`src/rtl/ni_pkg.sv`:
```
// Shared NI definitions: default payload/destination widths, arbiter state
// encoding and a constant-friendly ceil(log2) helper.
package ni_pkg;

  localparam int NI_DATA_W = 32;
  localparam int NI_ADDR_W = 2;

  typedef enum logic [1:0] {
    IDLE  = 2'b00,
    OFFER = 2'b01,
    HOLD  = 2'b10,
    DRAIN = 2'b11
  } arb_state_t;

  // Index width for 'value' items; never narrower than one bit.
  function automatic int clog2(input int value);
    int result;
    result = 1;
    while ((1 << result) < value) result++;
    return result;
  endfunction

endpackage

```
`src/rtl/rr_arb_pick.sv`:
```
// Combinational round-robin pick: first eligible bit at or above ptr,
// wrapping modulo N. Shared by the transmit arbiter and future demuxes.
module rr_arb_pick
  import ni_pkg::*;
#(
  parameter int N = 4
) (
  input  logic [N-1:0]          eligible,
  input  logic [clog2(N)-1:0]   ptr,
  output logic [clog2(N)-1:0]   winner,
  output logic                  any_valid
);

  localparam int PW = clog2(N);

  logic [PW:0] idx;

  // Scan from the farthest offset down so the nearest eligible bit wins.
  always_comb begin
    winner    = '0;
    any_valid = 1'b0;
    idx       = '0;
    for (int off = N - 1; off >= 0; off--) begin
      idx = {1'b0, ptr} + (PW + 1)'(off);
      if (idx >= (PW + 1)'(N)) idx = idx - (PW + 1)'(N);
      if (eligible[idx[PW-1:0]]) begin
        winner    = idx[PW-1:0];
        any_valid = 1'b1;
      end
    end
  end

endmodule

```
`src/rtl/ni_tx_arbiter.sv`:
```
// Round-robin arbiter sharing one NI injection port among NUM_REQ requesters.
// One captured word is offered at a time; HOLD skips the NI's stale ready and
// DRAIN waits for the NI to finish sending before the next grant.
module ni_tx_arbiter
  import ni_pkg::*;
#(
  parameter int NUM_REQ = 4,
  parameter int DATA_W  = NI_DATA_W,
  parameter int ADDR_W  = NI_ADDR_W,
  parameter int TIMEOUT = 255
) (
  input  logic                        clk,
  input  logic                        rst,
  input  logic [NUM_REQ-1:0]          req_valid,
  input  logic [NUM_REQ*DATA_W-1:0]   req_data,
  input  logic [NUM_REQ*ADDR_W-1:0]   req_dest,
  input  logic [NUM_REQ-1:0]          req_en,
  output logic [NUM_REQ-1:0]          req_ack,
  output logic [DATA_W-1:0]           ni_data_in,
  output logic [ADDR_W-1:0]           ni_dest_add,
  output logic                        ni_proc_valid,
  input  logic                        ni_proc_ready,
  output logic [clog2(NUM_REQ)-1:0]   grant_id,
  output logic                        busy,
  output logic                        err_timeout
);

  localparam int ID_W = clog2(NUM_REQ);
  localparam logic [15:0]     TIMER_LAST = 16'(TIMEOUT - 1);
  localparam logic [ID_W-1:0] LAST_ID    = ID_W'(NUM_REQ - 1);

  arb_state_t state_reg, state_next;
  logic [ID_W-1:0]    rr_ptr_reg, rr_ptr_next;
  logic [15:0]        timer_reg, timer_next;
  logic [NUM_REQ-1:0] ack_reg, ack_next;
  logic [DATA_W-1:0]  data_reg, data_next;
  logic [ADDR_W-1:0]  dest_reg, dest_next;
  logic               valid_reg, valid_next;
  logic [ID_W-1:0]    grant_reg, grant_next;
  logic               busy_reg, busy_next;
  logic               err_reg, err_next;

  logic [DATA_W-1:0]  data_arr [NUM_REQ];
  logic [ADDR_W-1:0]  dest_arr [NUM_REQ];
  logic [NUM_REQ-1:0] eligible;
  logic [ID_W-1:0]    pick_id;
  logic               pick_any;

  genvar gi;
  generate
    for (gi = 0; gi < NUM_REQ; gi++) begin : g_unpack
      assign data_arr[gi] = req_data[gi*DATA_W +: DATA_W];
      assign dest_arr[gi] = req_dest[gi*ADDR_W +: ADDR_W];
    end
  endgenerate

  assign eligible = req_valid & req_en;

  rr_arb_pick #(.N(NUM_REQ)) u_pick (
    .eligible  (eligible),
    .ptr       (rr_ptr_reg),
    .winner    (pick_id),
    .any_valid (pick_any)
  );

  // State register.
  always_ff @(posedge clk or posedge rst) begin
    if (rst) state_reg <= IDLE;
    else     state_reg <= state_next;
  end

  // Datapath and output registers.
  always_ff @(posedge clk or posedge rst) begin
    if (rst) begin
      rr_ptr_reg <= '0;
      timer_reg  <= '0;
      ack_reg    <= '0;
      data_reg   <= '0;
      dest_reg   <= '0;
      valid_reg  <= 1'b0;
      grant_reg  <= '0;
      busy_reg   <= 1'b0;
      err_reg    <= 1'b0;
    end else begin
      rr_ptr_reg <= rr_ptr_next;
      timer_reg  <= timer_next;
      ack_reg    <= ack_next;
      data_reg   <= data_next;
      dest_reg   <= dest_next;
      valid_reg  <= valid_next;
      grant_reg  <= grant_next;
      busy_reg   <= busy_next;
      err_reg    <= err_next;
    end
  end

  // Next-state and next-output decode; ack is a pulse so it defaults low.
  always_comb begin
    state_next  = state_reg;
    rr_ptr_next = rr_ptr_reg;
    timer_next  = timer_reg;
    ack_next    = '0;
    data_next   = data_reg;
    dest_next   = dest_reg;
    valid_next  = valid_reg;
    grant_next  = grant_reg;
    busy_next   = busy_reg;
    err_next    = err_reg;
    case (state_reg)
      IDLE: begin
        if (pick_any) begin
          data_next         = data_arr[pick_id];
          dest_next         = dest_arr[pick_id];
          ack_next[pick_id] = 1'b1;
          grant_next        = pick_id;
          rr_ptr_next       = (pick_id == LAST_ID) ? '0 : pick_id + 1'b1;
          valid_next        = 1'b1;
          busy_next         = 1'b1;
          timer_next        = '0;
          state_next        = OFFER;
        end
      end
      OFFER: begin
        if (ni_proc_ready) begin
          valid_next = 1'b0;
          state_next = HOLD;
        end else begin
          if (timer_reg != 16'hFFFF) timer_next = timer_reg + 16'd1;
          if (timer_reg == TIMER_LAST) err_next = 1'b1;
        end
      end
      // Ready seen here is the NI's pre-accept value; ignore it.
      HOLD: state_next = DRAIN;
      DRAIN: begin
        if (ni_proc_ready) begin
          busy_next  = 1'b0;
          state_next = IDLE;
        end
      end
      default: state_next = IDLE;
    endcase
  end

  assign req_ack       = ack_reg;
  assign ni_data_in    = data_reg;
  assign ni_dest_add   = dest_reg;
  assign ni_proc_valid = valid_reg;
  assign grant_id      = grant_reg;
  assign busy          = busy_reg;
  assign err_timeout   = err_reg;

endmodule

```
`config.mk`:
```
export PLATFORM = ihp-sg13g2
export DESIGN_NAME = ni_tx_arbiter
export DESIGN_NICKNAME = d
export VERILOG_FILES = /design/src/rtl/ni_pkg.sv /design/src/rtl/rr_arb_pick.sv /design/src/rtl/ni_tx_arbiter.sv
export SDC_FILE = /design/constraint.sdc
export NUM_CORES = 1
export LEC_CHECK = 0
export BUFFER_PORTS_ARGS = -buffer_cell sg13g2_buf_2
export CORE_ASPECT_RATIO = 0.6
export CORE_UTILIZATION = 49
export CTS_CLUSTER_DIAMETER = 50
export DETAILED_ROUTE_END_ITERATION = 8
export PLACE_DENSITY = 0.82
export SYNTH_ARGS = -nofsm -noshare
export SYNTH_HDL_FRONTEND = slang
export SYNTH_SLANG_ARGS = --single-unit
```
`constraint.sdc`:
```
create_clock -name clk -period 2.3 [get_ports clk]
set_input_delay 0.46 -clock clk [delete_from_list [all_inputs] [get_ports clk]]
set_output_delay 0.46 -clock clk [all_outputs]
set_load 0.01 [all_outputs]
```
==> results of run 1 <==
-- metal layers --
metal	global-route usage (%)	up-vias	part of all wire, %
Metal2	23.6	1598	50
Metal1	-	1681	-
Metal4	0.0579	0	1.8
Metal5	0	-	0
Metal3	16.3	53	48
-- cells by family (layout without fill, tap and decap cells) --
| kind of cell | count (synthesis) | in the layout | synth area share, % |
|---|---|---|---|
| simple gates | 90 | 90 | 12.4 |
| mux | 73 | 73 | 30.0 |
| flops | 63 | 63 | 46.2 |
| compound gates | 44 | 44 | 7.08 |
| buf+inv | 36 | 254 | 4.13 |
| xor+xnor | 1 | 1 | 0.217 |
-- final cells by class --
type | count | area, um2 | share of cell area, %
clock buffer | 17 | 749 | 8.12
multi-input combinational | 208 | 3320 | 36.0
sequential | 63 | 3090 | 33.4
timing repair buffer | 224 | 2000 | 21.7
clock inverter | 1 | 5.44 | 0.0590
inverter | 12 | 65.3 | 0.708
-- power groups by stage --
stage          Combinational, mW  Clock [mW]  Sequential (mW)
2_1_floorplan              0.935           0             2.36
3_3_place_gp                1.48           0             2.35
3_5_place_dp                1.52           0             2.36
4_1_cts                     1.52        1.44             2.36
5_1_grt                     1.63        1.49             2.41
6_report                    1.51        1.42             2.36
-- layout by cell type, fill, tap and decap left out, types with 13 or more instances in the layout --
master    count
buf_1        33
mux2_1       39
buf_2       189
nand2_1      16
dfrbpq_1     63
mux4_1       34
nand3_1      13
buf_16       16
inv_1        13
-- how the worst max path moves through the flow --
| stage | to | slack, ns | startpoint |
|---|---|---|---|
| after CTS | ni_data_in[28]$_DFFE_PP0P_ | 0.68 | req_en[2] |
| after detailed placement | ni_data_in[28]$_DFFE_PP0P_ | 0.38 | req_en[2] |
| after global placement | ni_data_in[27]$_DFFE_PP0P_ | 0.43 | req_en[2] |
| after global routing | timer_reg[6]$_DFFE_PP0P_ | 0.56 | timer_reg[2]$_DFFE_PP0P_ |
| after floorplan | busy$_DFFE_PP0P_ | 0.53 | rst |
| final | ni_data_in[28]$_DFFE_PP0P_ | 0.66 | req_en[2] |
-- per-stage QoR --
stage | total power, mW | cells | setup slack, ns | hold slack (ns) | area (um2)
3_5_place_dp | 3.88 | 507 | 0.380 | 0.278 | 8470
5_1_grt | 5.52 | 525 | 0.559 | 0.298 | 9230
4_1_cts | 5.32 | 525 | 0.677 | 0.286 | 9230
2_1_floorplan | 3.30 | 307 | 0.528 | 0.288 | 6680
3_3_place_gp | 3.83 | 507 | 0.429 | 0.273 | 8470
6_report | 5.30 | 525 | 0.660 | 0.281 | 9230
-- critical path: stages --
cell	delay (ns)
buf_2	0.07
and2_1	0.13
a221oi_1	0.10
o21ai_1	0.19
buf_8	0.13
buf_1	0.30
mux4_1	0.32
mux2_1	0.12
==> out/qor.csv, run 1 <==
metric,value,unit
ys_warn_count,1,
syn_inst,307,
relSlewSlack,84.6,%
synth_top_area_cell,dfrbpq_1,
timing.rr.start,timer_reg[2]$_DFFE_PP0P_,
rsz0062_at_grt,false,
dieArea,23300,um2
crit_type,in2reg,
num_antenna_cells,0,
netlist_top_cells_area,"dfrbpq_1, mux4_1, mux2_1",
drive_above_1_share,40.0,%
cts_hold_buf,0,
hold_path.startpoint,err_timeout$_DFFE_PP0P_,
final_util,70.6,%
leakagePower,325,nW
h-tree-depth,4,
holdPathEnd,err_timeout$_DFFE_PP0P_,
cts_sinks,63,
finalNetCount,673,
crit_arrival,1.81,ns
syn_to_final_growth,38.1,%
cts_buffer_depth,2,
cts_root_buf,buf_8,
netlist_area,6680,um2
p_per_area,574,nW/um2
hp-class,reg2reg,
core,13100,um2
drt_iter0_markers,144,
violations,max-fanout violations,
netlist.area_leader.share,46.2,%
hold_depth,1,
syn-num-nets,454,
path_clk_slew,0.03,ns
netSwitchingFraction,23.5,%
grt_pass1_vias,3648,
final_antenna_net_count,0,
crit_path_max_fanout,8,
finalSetupTns,0,ns
taps,0,
maxCapViolations,0,
slew_viol_final,0,
post-cts-setup-buffer-count,0,
fillers,551,
grt_usage,9.82,%
grt_pass1_wl,25700,um
drv_fanout,1,
largest_reg_flops,32,
die-width,186,um
cts_tree,built,
fmax,0.610,GHz
synth_ff_type,dfrbpq_1,
die_h,125,um
antenna_found_initial,0,
row_count,23,
synth_seq_cells,63,
routabilityCongestion,0.624,
drt-total-wl,16800,um
gr-total-overflow,0,
clock_skew,0.00427,ns
ir_drop,5.56,mV
fin_crit,1.64,ns
cp-start-kind,primary input,
clkPwrFrac,26.9,%
end_kind,register,
worstMarginPinSlew,0.386,ns
intPower,4.05,mW
wire_per_inst,32.0,um
cp.required,2.47,ns
dr_total_vias,3332,
dpl.hpwl,13900,um
grt_max_degree,17,
seqPwrFrac,44.6,%
status,"finished, violations left",
ioPinCount,190,
post_synth_num_cell_types,28,
pwr-share-comb,28.6,%
synth.most_common_cell,dfrbpq_1,
ys_seq_area_share,46.2,%
portBuffers,189,
vias_per_cell,6.35,
dr.pass1.iters,4,
r2r-end,timer_reg[8]$_DFFE_PP0P_,
wl_metal4,309,um
clock_latency,0.29,ns
syn_avg_cell_area,21.8,um2
drc,0,
r2r_cells,5,
wl_metal3,8000,um
switching_power,1.24,mW
hold_violations,0,
wl_metal2,8470,um
cts_resized,0,
synth_top_cells_by_count,"dfrbpq_1, mux2_1, mux4_1",
numCtsBuffers,17,
initial_core_util,51.2,%
post-route-period-util,71.3,%
r2r_slack,0.73,ns
finalSetupViolations,0,
No activity file was read; power rests on OpenSTA's default activity.
==> inputs of run 2 (changes only) <==
- clock period: 2.3 -> 1.7 ns (I/O delays scaled with it)
==> out/qor.csv, run 2 (synthesized netlist as in run 1, its figures left out) <==
metric,value,unit
vias_per_cell,6.21,
drt_iter0_markers,200,
postPlaceCellArea,8580,um2
cts_root_buf,buf_8,
gr-usage-metal4,0,%
crit_path_max_fanout,8,
largest_reg_flops,32,
status,"finished, violations left",
h-tree-depth,4,
slew_viol_final,0,
portBuffers,189,
total_power,7.21,mW
die-width,186,um
multi_input_area,3320,um2
taps,0,
maxCapViolations,0,
wire_per_inst,32.2,um
routabilityCongestion,0.626,
cts_resized,0,
end_kind,register,
rsz0062_at_grt,false,
grt_pass1_wl,25700,um
final_antenna_net_count,0,
drive_above_1_share,42.0,%
cts_hold_buf,0,
crit_arrival,1.58,ns
syn_to_final_growth,39.8,%
finalSetupTns,0,ns
post-route-period-util,84.1,%
grtUsagemetal3,17.1,%
grt_max_degree,17,
grt_pass1_vias,3676,
initial_core_util,51.2,%
register_area,3090,um2
dieArea,23300,um2
leakagePower,319,nW
clock_latency,0.29,ns
clock_skew,0.00806,ns
cp-start-kind,register,
fmax,0.700,GHz
layout_commonest_cell,buf_2,
hold_violations,0,
path_clk_slew,0.03,ns
grt_usage,9.99,%
cts_sinks,63,
numCtsBuffers,17,
worstMarginPinSlew,0.241,ns
fin_crit,1.43,ns
dpl.hpwl,14100,um
final_cell_mix,"buf_2, dfrbpq_1, mux2_1, mux4_1, buf_1",
hp-class,in2reg,
row_count,23,
stdcell_count,529,
finalSetupViolations,0,
fillers,557,
drv_fanout,1,
r2r_slack,0.27,ns
num_antenna_cells,0,
p_per_area,772,nW/um2
ioPinCount,190,
cts_tree,built,
gr-total-overflow,0,
cp.required,1.85,ns
violations,max-fanout violations,
dr_total_vias,3285,
ir_drop,5.98,mV
finalNetCount,677,
die_h,125,um
drc,0,
relSlewSlack,90.4,%
drt-total-wl,17000,um
antenna_found_initial,0,
fin_area,9340,um2
top_usage_layer,Metal2,
final_util,71.5,%
gr-usage-metal2,23.4,%
post-cts-setup-buffer-count,0,
placed_cells,511,
dr.pass1.iters,4,
core,13100,um2
crit_type,reg2reg,
cts_buffer_depth,2,
run 2: cell count changes in the layout (fill, tap and decap cells not counted):
cell   delta
buf_1     -8
buf_4     +3
buf_8     +3
buf_2     +6
run 2: worst paths after layout:
path                                          start                    endpoint  cells after the start
max                        timer_reg[4]$_DFFE_PP0P_   timer_reg[13]$_DFFE_PP0P_                      5
min                                   ni_proc_ready    state_reg[0]$_DFFE_PP0P_                      2
max reg2reg                timer_reg[4]$_DFFE_PP0P_   timer_reg[13]$_DFFE_PP0P_                      5
min reg2reg                 err_timeout$_DFFE_PP0P_     err_timeout$_DFFE_PP0P_                      1
max in group asynchronous                       rst  ni_data_in[12]$_DFFE_PP0P_                      4
min in group asynchronous                       rst   timer_reg[10]$_DFFE_PP0P_                      2
run 2: cell type report:
class / instances / area share, %
Timing Repair Buffer: 228 / 22.6
Sequential cell: 63 / 33.0
Clock inverter: 1 / 0.0583
Clock buffer: 17 / 8.02
Multi-Input combinational cell: 208 / 35.6
Inverter: 12 / 0.699
run 2: power by group:
group / total (mW) / switching (mW) / internal, mW
clock network: 1.92 / 0.516 / 1.41
registers: 3.19 / 0.296 / 2.89
logic: 2.10 / 0.879 / 1.22
total: 7.21 / 1.69 / 5.52
run 2: per-stage QoR:
stage	hold slack (ns)	setup slack (ns)
after floorplan	0.288	0.0479
after global placement	0.274	0.102
after detailed placement	0.275	0.0503
final	0.260	0.271
after CTS	0.240	0.301
after global routing	0.244	0.204
run 2: per-layer routing:
layer   wire length, um  vias up  part of all wire, %
Metal4              313        5                  1.8
Metal3             8180       45                   48
Metal1                -     1693                    -
Metal5               35        -                 0.21
Metal2             8500     1542                   50
run 2: worst max-delay path, stage by stage, from the launching register on:
cell	delay, ns
dfrbpq_1	0.24
nand4_1	0.19
nor4_2	0.23
nand4_1	0.22
a21o_1	0.29
o21ai_1	0.12
==> inputs of run 3 (changes only) <==
- ABC_AREA: unset -> 1
- CORE_UTILIZATION: 49 -> 46
- PLACE_DENSITY: 0.82 -> 0.79
- clock period: 1.7 -> 1.23 ns (I/O delays scaled with it)
==> out/qor.csv, run 3 <==
metric,value,unit
row_count,25,
dieArea,26800,um2
crit_top_cell,nand2_2,
postPlaceCellArea,10500,um2
status,"finished, violations left",
fmax,0.650,GHz
relSlewSlack,89.8,%
wl_metal4,1130,um
core,15600,um2
hold_depth,2,
final_cell_mix,"buf_2, nand3_1, buf_1, nor2b_1",
dpl.hpwl,19200,um
setup_slack,-0.310,ns
finalNetCount,1027,
final_antenna_net_count,0,
path_buf_inv,2,
drive_above_1_share,44.6,%
dr.pass1.iters,4,
slew_viol_final,0,
synth_seq_cells,63,
num_antenna_cells,0,
drc,0,
synth.most_common_cell,nand3_1,
syn_to_final_growth,59.0,%
portBuffers,189,
fin_crit,1.54,ns
ioPinCount,190,
hold-worst-slack,0.148,ns
synth_top_cells_by_count,"nand3_1, nand2_1, nor2b_1",
wl_metal2,12600,um
cpLargestDelayFamily,simple AND/OR/NAND/NOR gates,
clock_skew,0.00753,ns
crit_path_max_fanout,8,
cp-start-kind,register,
cp_cell_sequence,xor2_1 -> nor2b_2 -> nor2_2 -> nand2_2 -> nand2_2 -> nand2_2 -> nand2_2 -> buf_1 -> nor2_2 -> buf_8 -> nand2_1 -> nand3_1 -> nor2b_1 -> nor2b_1,
drv_fanout,1,
synth_top_area_cell,dfrbpq_1,
crit_cells,14,
post-route-period-util,125,%
routabilityCongestion,0.590,
vias_per_cell,5.79,
dr_total_vias,5163,
syn_inst,573,
layout_commonest_cell,buf_2,
post_synth_num_cell_types,23,
grt_usage,12.0,%
syn-num-nets,720,
worstMarginPinSlew,0.256,ns
fin_area,12000,um2
violations,"max-fanout violations, negative setup slack",
cts_hold_buf,0,
grt_max_degree,17,
die_h,134,um
grt_pass1_vias,5246,
netlist_top_cells_area,"dfrbpq_1, nand3_1, nor2b_1",
clock_latency,0.30,ns
slowest_stage,dfrbpq_2,
initial_core_util,48.3,%
finalSetupViolations,59,
routed.top_layer,Metal5,
h-tree-depth,4,
gr-total-overflow,0,
grt_pass1_wl,36600,um
cts_root_buf,buf_8,
rsz0062_at_grt,true,
end_kind,register,
wl_metal3,11100,um
synth_ff_type,dfrbpq_1,
cts_sinks,63,
largest_reg_flops,32,
numCtsBuffers,17,
hold_violations,0,
crit_arrival,1.71,ns
maxCapViolations,0,
ys_seq_area_share,41.0,%
netlist_area,7520,um2
netlist.area_leader.share,41.0,%
hp-class,in2reg,
antenna_found_initial,0,
drt_iter0_markers,410,
r2r_cells,14,
wire_per_inst,27.9,um
drt-total-wl,24900,um
cts_buffer_depth,2,
crit_type,reg2reg,
cts_tree,built,
taps,0,
syn_avg_cell_area,13.1,um2
path_clk_slew,0.03,ns
place_ws,-0.390,ns
critPathMaxStageDelay,0.22,ns
die-width,200,um
ys_warn_count,1,
cp.required,1.40,ns
[run 3: final timing paths]
kind	start	endpoint	slack [ns]
setup / recovery	rr_ptr_reg[0]$_DFFE_PP0P_	ni_data_in[11]$_DFFE_PP0P_	-0.31
hold / removal	ni_proc_ready	state_reg[0]$_DFFE_PP0P_	0.15
setup reg to reg	rr_ptr_reg[0]$_DFFE_PP0P_	ni_data_in[11]$_DFFE_PP0P_	-0.31
hold reg to reg	err_timeout$_DFFE_PP0P_	err_timeout$_DFFE_PP0P_	0.29
max in group asynchronous	rst	ni_data_in[2]$_DFFE_PP0P_	0.62
min in group asynchronous	rst	timer_reg[14]$_DFFE_PP0P_	0.20
[run 3: timing repair]
action / in CTS / in global routing
resized for setup: 51 / 41
setup buffers: 7 / 4
pin swaps: 8 / 11
endpoints found under the hold margin: 0 / 0
setup endpoints to repair: 59 / 59
[run 3: through the flow]
step           instances  util [%]  setup TNS, ns
2_1_floorplan        573         -          -4.99
3_5_place_dp         852      67.7         -17.25
5_1_grt              891      76.9         -20.24
6_report             891      76.9         -14.64
3_3_place_gp         852      67.7         -15.22
4_1_cts              889      75.2         -11.13
[run 3: layout make-up]
| class | count | area (um2) |
|---|---|---|
| flip-flops and latches | 63 | 3090 |
| clock inverters | 1 | 5.44 |
| fillers | 628 | 3600 |
| clock buffers | 29 | 836 |
| repair buffers | 325 | 3570 |
| inverters | 23 | 138 |
| multi-input cells | 450 | 4320 |
[run 3: worst register-to-register path, delay by kind of cell (launching register included)]
family,cells,stage delay [ns]
flip-flops,1,0.22
AND/OR/NAND/NOR,11,0.79
buffers and inverters,2,0.22
XOR/XNOR,1,0.18
[run 3: kinds of logic (layout without fill, tap and decap cells)]
kind of cell	count (synthesis)	in the layout	share of synthesized area (%)
flip-flops	63	63	41.0
buffers and inverters	60	378	6.32
XOR/XNOR	1	1	0.193
AO/OA/AOI/OAI	50	50	6.20
AND/OR/NAND/NOR	399	399	46.3
[run 3: per-layer routing]
layer	global-route usage, %	vias to the layer above
Metal5	0	-
Metal3	19.7	210
Metal1	-	2568
Metal2	28.9	2383
Metal4	0.301	2
Power of run 3 is not shown: default switching activity piles up to over one toggle a cycle in this logic, so the estimate is an artifact.
